$ cat config.mk
export PLATFORM = asap7
export DESIGN_NAME = mem_stage_lsu
export DESIGN_NICKNAME = d
export VERILOG_FILES = /design/src/rtl/lsu_pkg.sv /design/src/rtl/lsu_load_align.sv /design/src/rtl/mem_stage_lsu.sv
export SDC_FILE = /design/constraint.sdc
export NUM_CORES = 1
export LEC_CHECK = 0
export ABC_CLOCK_PERIOD_IN_PS = 820
export BUFFER_PORTS_ARGS = -buffer_cell BUFx2_ASAP7_75t_R
export CORE_MARGIN = 1
export CORE_UTILIZATION = 55
export CORNER = TC
export CTS_CLUSTER_DIAMETER = 25
export DETAILED_ROUTE_END_ITERATION = 8
export PLACE_DENSITY = 0.93
export SLEW_MARGIN = 20
export SYNTH_ARGS = -nofsm -noshare
export SYNTH_HDL_FRONTEND = slang
export SYNTH_SLANG_ARGS = --single-unit
$ cat constraint.sdc
# times in ps, capacitances in fF
create_clock -name clk -period 820 [get_ports clk]
set_input_delay 41 -clock clk [delete_from_list [all_inputs] [get_ports clk]]
set_output_delay 41 -clock clk [all_outputs]
set_load 0.5 [all_outputs]
$ cat src/rtl/lsu_pkg.sv
// Shared encodings and helpers for the memory-stage load/store unit.
// Funct3 codes, FSM states, fault causes, plus byte-enable and store-lane helpers.
package lsu_pkg;

  localparam logic [2:0] F3_LB  = 3'b000;
  localparam logic [2:0] F3_LH  = 3'b001;
  localparam logic [2:0] F3_LW  = 3'b010;
  localparam logic [2:0] F3_LBU = 3'b100;
  localparam logic [2:0] F3_LHU = 3'b101;
  localparam logic [2:0] F3_SB  = 3'b000;
  localparam logic [2:0] F3_SH  = 3'b001;
  localparam logic [2:0] F3_SW  = 3'b010;

  typedef enum logic [1:0] {IDLE, BUS, FAULT, RESP} state_t;

  typedef enum logic [1:0] {
    CAUSE_NONE     = 2'b00,
    CAUSE_MISALIGN = 2'b01,
    CAUSE_TIMEOUT  = 2'b10
  } cause_t;

  function automatic logic access_illegal(input logic we, input logic [2:0] f3,
                                          input logic [1:0] off);
    logic bad;
    bad = 1'b0;
    case (f3)
      3'b011, 3'b110, 3'b111: bad = 1'b1;
      default: bad = 1'b0;
    endcase
    if (we && f3[2]) bad = 1'b1;
    if (f3[1:0] == 2'b01 && off[0]) bad = 1'b1;
    if (f3[1:0] == 2'b10 && off != 2'b00) bad = 1'b1;
    return bad;
  endfunction

  function automatic logic [3:0] byte_enables(input logic [2:0] f3, input logic [1:0] off);
    case (f3[1:0])
      2'b00:   return 4'b0001 << off;
      2'b01:   return 4'b0011 << off;
      default: return 4'b1111;
    endcase
  endfunction

  // Replicating across lanes lets the cache pick the lane purely by byte enable.
  function automatic logic [31:0] replicate_store(input logic [2:0] f3, input logic [31:0] data);
    case (f3[1:0])
      2'b00:   return {4{data[7:0]}};
      2'b01:   return {2{data[15:0]}};
      default: return data;
    endcase
  endfunction

endpackage

$ cat src/rtl/lsu_load_align.sv
// Load lane extraction: shifts the read word down by the byte offset and
// sign- or zero-extends according to funct3.
module lsu_load_align
  import lsu_pkg::*;
(
  input  logic [31:0] word,
  input  logic [1:0]  offset,
  input  logic [2:0]  funct3,
  output logic [31:0] result
);

  logic [31:0]        shifted;
  logic signed [7:0]  lane_b;
  logic signed [15:0] lane_h;

  always_comb begin
    shifted = word >> {offset, 3'b000};
    lane_b  = shifted[7:0];
    lane_h  = shifted[15:0];
    result  = 32'd0;
    case (funct3)
      F3_LB:   result = 32'(lane_b);
      F3_LH:   result = 32'(lane_h);
      F3_LW:   result = shifted;
      F3_LBU:  result = {24'd0, shifted[7:0]};
      F3_LHU:  result = {16'd0, shifted[15:0]};
      default: result = 32'd0;
    endcase
  end

endmodule

$ cat src/rtl/mem_stage_lsu.sv
// Memory-stage load/store unit: accepts one op, issues a held cache request,
// returns one response (data or fault) and aborts hung requests via a watchdog.
module mem_stage_lsu
  import lsu_pkg::*;
#(
  parameter int unsigned TIMEOUT_CYCLES = 255
) (
  input  logic        clk,
  input  logic        rst,
  input  logic        req_valid_i,
  output logic        req_ready_o,
  input  logic        req_we_i,
  input  logic [2:0]  req_funct3_i,
  input  logic [31:0] req_addr_i,
  input  logic [31:0] req_wdata_i,
  input  logic [4:0]  req_rd_i,
  output logic        resp_valid_o,
  output logic [31:0] resp_data_o,
  output logic [4:0]  resp_rd_o,
  output logic        resp_fault_o,
  output logic [1:0]  resp_fault_cause_o,
  output logic [31:0] mem_req_addr_o,
  output logic [31:0] mem_req_wdata_o,
  output logic        mem_req_we_o,
  output logic [3:0]  mem_req_be_o,
  output logic        mem_req_valid_o,
  input  logic [31:0] mem_resp_data_i,
  input  logic        mem_req_ready_i
);

  state_t      state, state_next;
  cause_t      cause;
  logic [31:0] cnt;
  logic        accept, illegal, timeout_hit;

  logic        op_we;
  logic [2:0]  op_funct3;
  logic [31:0] op_addr, op_wdata, rdata, load_result;
  logic [3:0]  op_be;
  logic [4:0]  op_rd;

  assign accept      = req_valid_i && req_ready_o;
  assign illegal     = access_illegal(req_we_i, req_funct3_i, req_addr_i[1:0]);
  assign timeout_hit = (TIMEOUT_CYCLES != 0) && (cnt + 32'd1 == TIMEOUT_CYCLES);

  always_ff @(posedge clk) begin
    if (rst) state <= IDLE;
    else     state <= state_next;
  end

  always_ff @(posedge clk) begin
    if (rst) begin
      cnt   <= 32'd0;
      cause <= CAUSE_NONE;
    end else if (accept) begin
      cnt   <= 32'd0;
      cause <= illegal ? CAUSE_MISALIGN : CAUSE_NONE;
    end else if (state == BUS && !mem_req_ready_i) begin
      cnt <= cnt + 32'd1;
      if (timeout_hit) cause <= CAUSE_TIMEOUT;
    end
  end

  // Operand and read-data capture; control state alone carries reset.
  always_ff @(posedge clk) begin
    if (accept) begin
      op_we     <= req_we_i;
      op_funct3 <= req_funct3_i;
      op_addr   <= req_addr_i;
      op_rd     <= req_rd_i;
      op_be     <= byte_enables(req_funct3_i, req_addr_i[1:0]);
      op_wdata  <= replicate_store(req_funct3_i, req_wdata_i);
    end
    if (state == BUS && mem_req_ready_i) rdata <= mem_resp_data_i;
  end

  always_comb begin
    state_next = state;
    case (state)
      IDLE:    if (accept) state_next = illegal ? FAULT : BUS;
      BUS:     if (mem_req_ready_i || timeout_hit) state_next = RESP;
      FAULT:   state_next = IDLE;
      RESP:    state_next = IDLE;
      default: state_next = IDLE;
    endcase
  end

  lsu_load_align u_align (
    .word   (rdata),
    .offset (op_addr[1:0]),
    .funct3 (op_funct3),
    .result (load_result)
  );

  always_comb begin
    req_ready_o        = (state == IDLE) && !rst;
    resp_valid_o       = 1'b0;
    resp_data_o        = 32'd0;
    resp_rd_o          = 5'd0;
    resp_fault_o       = 1'b0;
    resp_fault_cause_o = CAUSE_NONE;
    mem_req_addr_o     = 32'd0;
    mem_req_wdata_o    = 32'd0;
    mem_req_we_o       = 1'b0;
    mem_req_be_o       = 4'd0;
    mem_req_valid_o    = 1'b0;
    case (state)
      BUS: begin
        mem_req_valid_o = 1'b1;
        mem_req_addr_o  = {op_addr[31:2], 2'b00};
        mem_req_wdata_o = op_wdata;
        mem_req_we_o    = op_we;
        mem_req_be_o    = op_be;
      end
      FAULT: begin
        resp_valid_o       = 1'b1;
        resp_fault_o       = 1'b1;
        resp_fault_cause_o = CAUSE_MISALIGN;
        resp_rd_o          = op_we ? 5'd0 : op_rd;
      end
      RESP: begin
        resp_valid_o = 1'b1;
        resp_rd_o    = op_we ? 5'd0 : op_rd;
        if (cause == CAUSE_TIMEOUT) begin
          resp_fault_o       = 1'b1;
          resp_fault_cause_o = CAUSE_TIMEOUT;
        end else if (!op_we) begin
          resp_data_o = load_result;
        end
      end
      default: ;
    endcase
  end

endmodule

### Word-level counts from Yosys, hierarchy flattened

Cells that the tools add are included.

* bits in registers: 145
* output and inout port bits: 112

* $add $sub $neg: 1
* equal/unequal tests: 16
* shifts and indexed selects: 3
* multiplexer cells: 30
* reductions and logical operators: 21

Operators with widths (count)
* two-way mux 32 bit: 5
* one-hot mux 32 bit (5 select lines): 1
* one-hot mux 32 bit (2 select lines): 1
* adder 32 x 1 -> 32 bit (second input constant): 1
* equality test 32 x 8 -> 1 bit (second input constant): 1
* right shift 32 x 5 -> 32 bit: 1
* two-way mux 2 bit: 7
* equality test 3 bit (second input constant): 4
* two-way mux 5 bit: 2
* two-way mux 1 bit: 9
* equality test 2 bit (second input constant): 4
* one-hot mux 4 bit (2 select lines): 1
* logical AND 1 bit: 7
* equality test 3 x 2 -> 1 bit (second input constant): 2
* one-hot mux 2 bit (3 select lines): 1
* nonzero test 2 bit: 3
* equality test 2 x 1 -> 1 bit (second input constant): 2
* logical NOT 2 bit: 2
* two-way mux 4 bit: 1
* one-hot mux 2 bit (2 select lines): 1
* AND reduction 2 bit: 2
* OR reduction 2 bit: 2
* left shift 1 x 2 -> 4 bit (first input constant): 1
* left shift 2 x 2 -> 4 bit (first input constant): 1
* other kinds (8): 9

### Depth between registers and ports, before layout

Gate-level depths: netlist of the first run.

* word-level depth: 9
* depth in mapped cells: 10

### Cells and area by module

From an unflattened synthesis of the first run, not the netlist that was laid out.

* cell total of the unflattened synthesis: 959
* area total of the unflattened synthesis: 115.255 µm²

Modules (own cells, without submodules)
* mem_stage_lsu: times used 1, cells each 819, area each 102.366 µm², seq. area each 42.282 µm²
* lsu_load_align: times used 1, cells each 140, area each 12.889 µm², seq. area each 0.000 µm²

### Least setup slack after synthesis of the first run

OpenSTA, ideal clock, no wires.

* kind: reg2reg
* start: reg cnt[13]
* end: reg cause[1]
* setup time: 17.8 ps
* arrival: 371.0 ps
* setup slack: 431.2 ps
* cell stages (with the launch flop): 10
* cell sequence: DFFHQNx1 OR4x1 BUFx3 OR5x1 BUFx6f OR3x1 AOI22x1 AND5x1 AND4x1 OA21x2

* word-level cells in the longest chain between the ends: 4

Ends and longest elaborated chain
* start, declared: RTL line mem_stage_lsu.sv:33 `logic [31:0] cnt;`
* start signal, assigned: RTL line mem_stage_lsu.sv:59 `cnt <= cnt + 32'd1;`
* adder 32 x 1 -> 32 bit: RTL line mem_stage_lsu.sv:44 `assign timeout_hit = (TIMEOUT_CYCLES != 0) && (cnt + 32'd1 == TIMEOUT_CYCLES);`
* equality test 32 x 8 -> 1 bit: RTL line mem_stage_lsu.sv:44
* nonzero test 2 bit (no source line)
* AND reduction 2 bit (no source line)
* end signal, assigned: RTL line mem_stage_lsu.sv:57 `cause <= illegal ? CAUSE_MISALIGN : CAUSE_NONE;`
* end, declared: RTL line mem_stage_lsu.sv:32 `cause_t cause;`

Every way passes these cells.
A chain may end at the register's enable or synchronous reset.

### Worst setup path after layout of the first run

* start: reg op_addr[1]
* end: out resp_data_o[24]

* word-level cells in the longest chain between the ends: 5

Ends and longest elaborated chain
* start, declared: RTL line mem_stage_lsu.sv:38 `logic [31:0] op_addr, op_wdata, rdata, load_result;`
* start signal, assigned: RTL line mem_stage_lsu.sv:69 `op_addr <= req_addr_i;`
* right shift 32 x 5 -> 32 bit: RTL line lsu_load_align.sv:17 `shifted = word >> {offset, 3'b000};`
* one-hot mux 32 bit (5 select lines): RTL line lsu_load_align.sv:21 `case (funct3)`
* two-way mux 32 bit: RTL line mem_stage_lsu.sv:127 `end else if (!op_we) begin`
* two-way mux 32 bit: RTL line mem_stage_lsu.sv:124 `if (cause == CAUSE_TIMEOUT) begin`
* two-way mux 32 bit: RTL line mem_stage_lsu.sv:107 `case (state)`
* end, declared: RTL line mem_stage_lsu.sv:18 `output logic [31:0] resp_data_o,`

Every way passes these cells.

==> flow_summary.json, run 1 <==
{
  "layout_min_cycle_time_ps": 523,
  "wl_m2_microns": 886,
  "synthToLayoutAreaGrowth_pct": 29.3,
  "multi_input_area_sq_um": 63.1,
  "vdd_drop_max_mv": 2.11,
  "synth-seq-area-share_pct": 37.3,
  "synth_cells": 917,
  "ys_ff_latch": 145,
  "routed_wl_microns": 2800,
  "crit_path_start": "op_addr[1]",
  "crit_end": "resp_data_o[24]",
  "start_kind": "flop",
  "fin_nets": 1373,
  "tns_ps": 0,
  "die_width_microns": 16.4,
  "worstReg2RegStart": "cnt[0]",
  "synth-simple-area-share_pct": 27.8,
  "crit_buf_inv": 1,
  "final_cell_mix": "BUFx2, NOR2x1, DFFHQNx1",
  "fillCellCount": 802,
  "crit_chain": "NAND2x1 > OA21x2 > AO21x1 > AND2x2 > AO21x1 > AND3x1 > OA21x2 > BUFx2",
  "dr_wl_m4_microns": 362,
  "worst-r2r-cell-count": 7,
  "wl_per_cell_microns": 2.02,
  "yosys_most_used_dff": "DFFHQNx1",
  "rsz0062_at_grt": "no",
  "drtPass1Iterations": 4,
  "tightest_slew_ps": 229,
  "ctsHtreeMaxLevel": 4,
  "drv_slew": 0,
  "cp.required_ps": 779,
  "clk_latency_ps": 84,
  "vias_per_cell": 7.09,
  "clkTransAtPathRegs_ps": 16,
  "seqCellArea_sq_um": 42.3,
  "cts_resized": 0,
  "num_io_pins": 221,
  "crit_path_end_kind": "output port",
  "cts_root_buf": "BUFx4",
  "cp_max_fo": 29,
  "worstHoldPathCells": 4,
  "core_area_sq_um": 201,
  "portBuffers": 218,
  "synth-adder-area-share_pct": 0,
  "r2r_end": "cause[1]",
  "ys_warn_count": 1,
  "relSlewSlack_pct": 28.4,
  "cts_buffers": 17,
  "syn-cell-area_sq_um": 113,
  "drc_errors": 0,
  "total_power_w": 0.000741,
  "cts_hold_buffers": 172,
  "synth.avg_cell_area_sq_um": 0.124,
  "synth_comb_area_leader": "simple AND/OR/NAND/NOR gates",
  "hold_viol": 0,
  "r2r_setup_slack_ps": 364,
  "postRouteAntennaNets": 0,
  "holdCritPathClass": "in2reg",
  "antenna_cells": 0,
  "dp_cells": 1173,
  "start_util_pct": 56.5,
  "fin_crit_sh_pct": 63.7,
  "critPathSlowestCell": "DFFHQNx1",
  "powerDensity_nw_per_um2": 5050,
  "crit_arrival_ps": 482,
  "fp-row-count": 52,
  "cp.depth": 8,
  "pre_cts_ws_ps": 373,
  "vias": 9790,
  "p_leak_nw": 135,
  "async_flop_share_pct": 0,
  "worstSetupPathType": "reg2out",
  "clock_path_buffers": 2,
  "first_iter_violations": 235,
  "crit_family": "simple AND/OR/NAND/NOR gates",
  "drive_above_1_share_pct": 47.1,
  "finClkSkew_ps": 5.34,
  "worst_slack_ps": 297,
  "setup_violations": 0,
  "clock_sinks": 145,
  "layout_commonest_cell": "BUFx2",
  "track_usage_pct": 12.5,
  "grt_pass1_wl_microns": 4380,
  "gp_congestion": 0.591,
  "hold_start": "req_wdata_i[13]",
  "grt_max_degree": 121,
  "synth-xor-area-share_pct": 1.99,
  "drv_cap": 0,
  "cts_tree": "done",
  "slowest_delay_ps": 128,
  "dp_hpwl_microns": 1800,
  "dieArea_sq_um": 268,
  "instances_no_fill": 1381,
  "clock.fmax_ghz": 1.91,
  "whs_ps": 3.66,
  "wl_m3_microns": 1380,
  "synth_cell_types": 33,
  "synth-compound-area-share_pct": 25.8,
  "cts_setup_buffers": 0,
  "gr-total-overflow": 0,
  "grt_pass1_vias": 9171,
  "status": "finished, final reports clean",
  "die_y_microns": 16.4
}
-- kinds of logic after synthesis --
logic type	count (synthesis)
simple gates	350
compound gates	279
flops	145
other cells	1
xor+xnor	14
buf+inv	128
-- synthesized netlist by cell type (all sizes together), types with 3 or more instances --
cell type,n,share of area [%]
OR4,21,1.9
INV,55,2.1
XOR2,8,1.1
AND3,32,2.5
AND4,5,0.45
NOR3,4,0.57
NOR2,163,13
OA211,68,7.0
OR5,5,0.51
AND2,17,1.3
BUF,73,5.0
AOI22,3,0.39
AO21,96,7.4
DFFHQN,145,37
OR2,7,0.54
XNOR2,6,0.85
NAND2,71,5.5
OAI21,17,1.7
AND5,4,0.41
OA21,60,5.4
AOI21,30,3.1
OR3,21,1.6
-- worst min path at each step --
stage / slack, ps / to
floorplan: 49 / op_addr[2]
global placement: 54 / op_wdata[24]
detailed placement: 55 / op_wdata[28]
CTS: 0.3 / op_wdata[14]
global route: 0.01 / op_wdata[13]
finish: 4 / op_wdata[13]
-- worst register-to-register path: stages, from the launching register on --
cell	delay, ps
DFFHQNx1	68
OR4x1	68
OR4x1	97
OR5x1	79
AOI22x1	19
AND5x1	46
AND4x1	40
OA21x2	26
-- metal layers --
layer | vias to the layer above | share of wire (%) | track usage, %
M4 | 182 | 13 | 4.86
M2 | 5053 | 32 | 26.1
M1 | 3818 | - | -
M7 | - | 0 | 0
M6 | 0 | 0.072 | 0
M5 | 2 | 5.8 | 4.23
M3 | 735 | 49 | 25.8
-- state kept, by name, indices dropped and copies added, names as in the netlist --
signal	flops
cnt	32
op_be	4
op_we	1
rdata	32
state	2
op_wdata	32
op_rd	5
cause	2
op_funct3	3
op_addr	32
-- through the flow --
| stage | area [sq um] | utilization [%] |
|---|---|---|
| global route | 147 | 73.0 |
| global placement | 127 | 63.4 |
| floorplan | 114 | - |
| detailed placement | 127 | 63.4 |
| finish | 147 | 73.0 |
| CTS | 146 | 72.7 |
-- report_power, final --
| part | leakage, nW | internal (W) | switching (W) |
|---|---|---|---|
| sequential | 32.9 | 0.000283 | 0.0000453 |
| combinational | 92.9 | 0.0000981 | 0.0000830 |
| clock | 9.00 | 0.000144 | 0.0000878 |
| total | 135 | 0.000525 | 0.000216 |
-- layout make-up --
| type | instances | share of cell area, % |
|---|---|---|
| clock inverter | 7 | 0.437 |
| clock buffer | 25 | 3.71 |
| inverter | 55 | 1.65 |
| multi-input combinational | 643 | 43.0 |
| sequential | 145 | 28.8 |
| tap | 104 | 2.07 |
| timing repair buffer | 400 | 20.3 |
| tie | 2 | 0.0596 |
No activity file was read; power rests on OpenSTA's default activity.
==> run 2: changes to the inputs <==
--- a/config.mk
+++ b/config.mk
@@ -5,14 +5,14 @@
 export SDC_FILE = /design/constraint.sdc
 export NUM_CORES = 1
 export LEC_CHECK = 0
-export ABC_CLOCK_PERIOD_IN_PS = 820
+export ABC_CLOCK_PERIOD_IN_PS = 450
 export BUFFER_PORTS_ARGS = -buffer_cell BUFx2_ASAP7_75t_R
 export CORE_MARGIN = 1
-export CORE_UTILIZATION = 55
+export CORE_UTILIZATION = 50
 export CORNER = TC
 export CTS_CLUSTER_DIAMETER = 25
 export DETAILED_ROUTE_END_ITERATION = 8
-export PLACE_DENSITY = 0.93
+export PLACE_DENSITY = 0.89
 export SLEW_MARGIN = 20
 export SYNTH_ARGS = -nofsm -noshare
 export SYNTH_HDL_FRONTEND = slang
==> constraint.sdc (replaced) <==
# times in ps, capacitances in fF
create_clock -name clk -period 450 [get_ports clk]
set_input_delay 22.5 -clock clk [delete_from_list [all_inputs] [get_ports clk]]
set_output_delay 22.5 -clock clk [all_outputs]
set_load 0.5 [all_outputs]
==> run 2 against run 1 <==
Sequential power rose by 81%. Combinational power rose by 120%. Non-clock buffer count rose by 129. Wire length grew 6.0%. First-iteration DRC count fell by 20%. Via count increased by 6.3%. Worst hold slack lost 1.4 ps. Clock-buffer cell count is 5 higher. Register-to-register slack got worse by 350 ps. Critical path depth did not move. Largest cell class unchanged. Sequential share of layout area fell by 1.8 points.
==> flow_summary.json, run 2 (same netlist as run 1, synthesis figures left out) <==
{
  "rsz0062_at_grt": "no",
  "clock_sinks": 145,
  "hold_start": "req_addr_i[1]",
  "cp.required_ps": 519,
  "dr_wl_m4_microns": 322,
  "grt_max_degree": 72,
  "ctsHtreeMaxLevel": 4,
  "portBuffers": 218,
  "worstHoldPathCells": 4,
  "pwr-share-clk_pct": 30.4,
  "fillCellCount": 951,
  "wl_per_cell_microns": 1.95,
  "postRouteAntennaNets": 0,
  "critPathSlowestCell": "DFFHQNx1",
  "synthToLayoutAreaGrowth_pct": 37.9,
  "setup_violations": 0,
  "p_int_w": 0.00103,
  "cts_tree": "done",
  "cts_root_buf": "BUFx4",
  "cts_buffers": 17,
  "relSlewSlack_pct": 25.0,
  "vias_per_cell": 6.87,
  "finClkSkew_ps": 5.32,
  "cts_resized": 0,
  "clock.fmax_ghz": 2.31,
  "core_area_sq_um": 223,
  "crit_buf_inv": 1,
  "vdd_drop_max_mv": 3.52,
  "crit_path_start": "cnt[0]",
  "layout_min_cycle_time_ps": 432,
  "first_iter_violations": 188,
  "fin_nets": 1502,
  "start_util_pct": 50.9,
  "status": "finished, final reports clean",
  "worstReg2RegStart": "cnt[0]",
  "die_width_microns": 17.1,
  "gp_congestion": 0.597,
  "clock_path_buffers": 2,
  "crit_chain": "OR4x1 > OR4x1 > BUFx3 > NOR2x1 > OA222x2 > AND5x1 > AND4x1 > OA21x2",
  "powerDensity_nw_per_um2": 9140,
  "cp_max_fo": 9,
  "fin_crit_sh_pct": 96.1,
  "drv_slew": 0,
  "drtPass1Iterations": 4,
  "p_leak_nw": 145,
  "cp.depth": 8,
  "antenna_cells": 0,
  "switching_share_pct": 27.9,
  "drv_cap": 0,
  "dieArea_sq_um": 291,
  "worstSetupPathType": "reg2reg",
  "gr-total-overflow": 0,
  "start_kind": "flop",
  "die_y_microns": 17.1,
  "switchingPower_w": 0.000400,
  "worst-r2r-cell-count": 8,
  "num_io_pins": 221,
  "final_cell_mix": "BUFx2, NOR2x1, DFFHQNx1",
  "wl_m2_microns": 963,
  "tightest_slew_ps": 240,
  "grt_pass1_vias": 9779,
  "holdCritPathClass": "in2reg",
  "layout_commonest_cell": "BUFx2",
  "drc_errors": 0,
  "track_usage_pct": 11.9,
  "tns_ps": 0,
  "dp_hpwl_microns": 1840,
  "wl_m3_microns": 1500,
  "p_comb_share_pct": 28.0,
  "p_seq_share_pct": 41.6,
  "clk_latency_ps": 84,
  "fp-row-count": 55,
  "hold_viol": 0,
  "cp_common_cell": "OR4x1",
  "vias": 10409,
  "crit_path_end_kind": "flop",
  "drive_above_1_share_pct": 52.0,
  "crit_family": "simple AND/OR/NAND/NOR gates",
  "grt_pass1_wl_microns": 4520,
  "clkTransAtPathRegs_ps": 16,
  "final_area_sq_um": 156,
  "routed_wl_microns": 2960,
  "slowest_delay_ps": 69,
  "crit_arrival_ps": 501,
  "dpl_cell_area_sq_um": 129
}
[run 2: cell type report]
cell class | count | area (sq um) | area share [%]
Timing Repair Buffer | 529 | 39.1 | 25.0
Multi-Input combinational cell | 643 | 63.1 | 40.3
Sequential cell | 145 | 42.3 | 27.0
Tap cell | 110 | 3.21 | 2.05
Clock inverter | 2 | 0.175 | 0.112
Tie cell | 2 | 0.0875 | 0.0559
Clock buffer | 30 | 6.15 | 3.93
Inverter | 55 | 2.42 | 1.55
[run 2: path summary, 6_finish.rpt]
path	slack, ps	to
setup / recovery	18	cause[1]
hold / removal	2	op_addr[1]
setup reg to reg	18	cause[1]
hold reg to reg	55	op_wdata[28]
[run 2: per-stage QoR]
stage	power [W]	util, %	cells	setup WS (ps)	hold WS (ps)
floorplan	0.000850	-	918	61.2	30.7
global placement	0.000898	57.7	1189	27.2	47.4
detailed placement	0.000903	57.7	1189	23.9	47.7
CTS	0.00141	68.6	1467	21.5	-23.8
global route	0.00147	70.2	1516	0.893	0.152
finish	0.00143	70.2	1516	17.6	2.26
[run 2: worst reg2reg max path, stage by stage (launching register included)]
cell and delay [ps]:
DFFHQNx1 69, OR4x1 68, OR4x1 62, BUFx3 37, NOR2x1 30, OA222x2 43, AND5x1 44, AND4x1 39
OA21x2 25
[run 2: power by group through the flow]
stage	clock, W	combinational (W)	sequential (W)
CTS	0.000437	0.000383	0.000594
floorplan	0	0.000255	0.000596
global placement	0	0.000294	0.000604
finish	0.000434	0.000401	0.000595
global route	0.000448	0.000419	0.000600
detailed placement	0	0.000298	0.000605
[run 2: timing repair]
item | CTS | global route
endpoints found under the setup margin | 0 | 0
hold buffers | 246 | 49
endpoints found under the hold margin | 109 | 26
setup buffers | 0 | 0
[run 2: routing by layer]
| metal | vias to the layer above | track usage (%) | part of all wire, % |
|---|---|---|---|
| M1 | 4075 | - | - |
| M2 | 5413 | 24.6 | 33 |
| M3 | 741 | 25.0 | 51 |
| M4 | 176 | 3.77 | 11 |
| M5 | 2 | 4.53 | 6.0 |
| M6 | 2 | 0 | 0 |
| M7 | - | 0 | 0 |
==> run 3: changes to the inputs <==
--- a/config.mk
+++ b/config.mk
@@ -12,6 +12,7 @@
 export CORNER = TC
 export CTS_CLUSTER_DIAMETER = 25
 export DETAILED_ROUTE_END_ITERATION = 8
+export GPL_TIMING_DRIVEN = 0
 export PLACE_DENSITY = 0.89
 export SLEW_MARGIN = 20
 export SYNTH_ARGS = -nofsm -noshare
==> run 3 against run 2 <==
Total power up 2.7%. Critical path depth up 2. Combinational power up 5.0%. Final cell count rose by 3.6%. Global-route usage rose by 1.4 points. Critical path type is now reg2out. Largest cell class unchanged.
==> flow_summary.json, run 3 (same netlist as run 1, synthesis figures left out) <==
{
  "layout_commonest_cell": "BUFx2",
  "vias": 10869,
  "crit_path_end_kind": "output port",
  "fin_crit_sh_pct": 96.4,
  "start_kind": "flop",
  "routed_wl_microns": 3300,
  "die_width_microns": 17.1,
  "wl_per_cell_microns": 2.10,
  "critPathSlowestCell": "DFFHQNx1",
  "fin_nets": 1556,
  "multi_input_area_sq_um": 63.1,
  "first_iter_violations": 216,
  "cts_root_buf": "BUFx4",
  "setup_violations": 0,
  "fillCellCount": 915,
  "rsz0062_at_grt": "no",
  "die_y_microns": 17.1,
  "drive_above_1_share_pct": 53.8,
  "p_int_w": 0.00104,
  "drc_errors": 0,
  "track_usage_pct": 13.3,
  "seqCellArea_sq_um": 42.3,
  "grt_max_degree": 17,
  "grt_pass1_vias": 10286,
  "r2r_setup_slack_ps": 31,
  "portBuffers": 217,
  "final_area_sq_um": 160,
  "worstHoldPathCells": 5,
  "ctsHtreeMaxLevel": 4,
  "holdCritPathClass": "in2reg",
  "drv_cap": 0,
  "cts_tree": "done",
  "gr-total-overflow": 0,
  "crit_chain": "BUFx2 > INVx2 > AND3x1 > AO21x1 > AND2x2 > AO21x1 > AND3x1 > BUFx2 > OA21x2 > BUFx2",
  "switchingPower_w": 0.000428,
  "clock_path_buffers": 2,
  "fp-row-count": 55,
  "dp_hpwl_microns": 2120,
  "status": "finished, final reports clean",
  "clock.fmax_ghz": 2.30,
  "worst-r2r-cell-count": 9,
  "gp_congestion": 0.596,
  "cp.required_ps": 428,
  "vias_per_cell": 6.92,
  "clock_sinks": 145,
  "layout_min_cycle_time_ps": 434,
  "tns_ps": 0,
  "powerDensity_nw_per_um2": 9150,
  "r2r_end": "cause[1]",
  "hold_viol": 0,
  "dieArea_sq_um": 291,
  "cp_max_fo": 10,
  "grt_pass1_wl_microns": 4960,
  "p_seq_share_pct": 40.6,
  "drv_slew": 0,
  "pwr-share-clk_pct": 30.7,
  "p_comb_share_pct": 28.7,
  "cts_setup_buffers": 0,
  "vdd_drop_max_mv": 4.14,
  "clkTransAtPathRegs_ps": 17,
  "synthToLayoutAreaGrowth_pct": 41.4,
  "num_io_pins": 221,
  "final_cell_mix": "BUFx2, NOR2x1, DFFHQNx1",
  "drtPass1Iterations": 5,
  "core_area_sq_um": 223,
  "crit_end": "resp_data_o[30]",
  "cts_buffers": 17,
  "crit_arrival_ps": 411,
  "relSlewSlack_pct": 74.6,
  "antenna_cells": 0,
  "crit_path_start": "op_addr[0]",
  "postRouteAntennaNets": 0,
  "cp_common_cell": "BUFx2",
  "switching_share_pct": 29.1,
  "start_util_pct": 50.9,
  "finClkSkew_ps": 5.23,
  "p_leak_nw": 151,
  "clk_latency_ps": 85,
  "dpl_cell_area_sq_um": 133,
  "worstSetupPathType": "reg2out",
  "tightest_slew_ps": 81.3,
  "slowest_delay_ps": 49,
  "worstReg2RegStart": "cnt[13]"
}
-- run 3: changes by cell type in the layout (fill, tap and decap cells not counted) --
cell,change
INVx1,-1
INVx5,+2
INVx2,+1
INVx6,+1
BUFx10,-3
BUFx6f,+1
BUFx24,+1
BUFx2,+62
BUFx3,-10
-- run 3: power groups by stage --
stage               sequential, W  combinational [W]  clock [W]
finish                   0.000596           0.000421   0.000451
global placement         0.000604           0.000308          0
floorplan                0.000596           0.000255          0
detailed placement       0.000605           0.000312          0
global route             0.000600           0.000437   0.000463
CTS                      0.000594           0.000399   0.000450
-- run 3: area by class of cell --
class / count / share of cell area [%]
Buffer: 73 / 3.52
Clock buffer: 27 / 3.76
Clock inverter: 5 / 0.309
Inverter: 55 / 1.52
Multi-Input combinational cell: 643 / 39.3
Sequential cell: 145 / 26.4
Tap cell: 110 / 2.00
Tie cell: 2 / 0.0545
Timing Repair Buffer: 510 / 23.2
-- run 3: worst min-delay path by stage --
stage               startpoint            to
4_1_cts        req_wdata_i[22]  op_wdata[22]
3_5_place_dp    req_addr_i[17]   op_addr[17]
2_1_floorplan    req_addr_i[2]    op_addr[2]
6_report       req_wdata_i[13]  op_wdata[13]
5_1_grt        req_wdata_i[13]  op_wdata[13]
3_3_place_gp    req_addr_i[25]   op_addr[25]
-- run 3: worst max-delay path, delay by kind of cell, from the launching register on --
kind	cells	cell delay [ps]
buffers and inverters	4	117
and+or+nand+nor	3	95
DFF	1	49
AOI/OAI and AO/OA	3	63
-- run 3: through the flow --
step	setup slack (ps)	hold slack (ps)	power [W]	util (%)	instances
after detailed placement	38.3	47.5	0.000917	59.5	1245
after CTS	13.3	-22.2	0.00144	70.8	1534
after floorplan	61.2	30.7	0.000850	-	918
final	16.1	2.01	0.00147	72.0	1570
after global placement	43.0	47.4	0.000912	59.5	1245
after global routing	5.96	0.303	0.00150	72.0	1570
-- run 3: what timing repair did --
item,in CTS,in global routing
endpoints found under the setup margin,0,10
endpoints found under the hold margin,109,22
gates resized for setup,0,1
hold buffers,257,36
-- run 3: per-layer routing --
| layer | routed length [microns] | track usage, % |
|---|---|---|
| M2 | 1020 | 27.2 |
| M3 | 1670 | 28.6 |
| M4 | 422 | 4.38 |
| M5 | 185 | 4.47 |
| M6 | 0 | 0 |
| M7 | 0 | 0 |
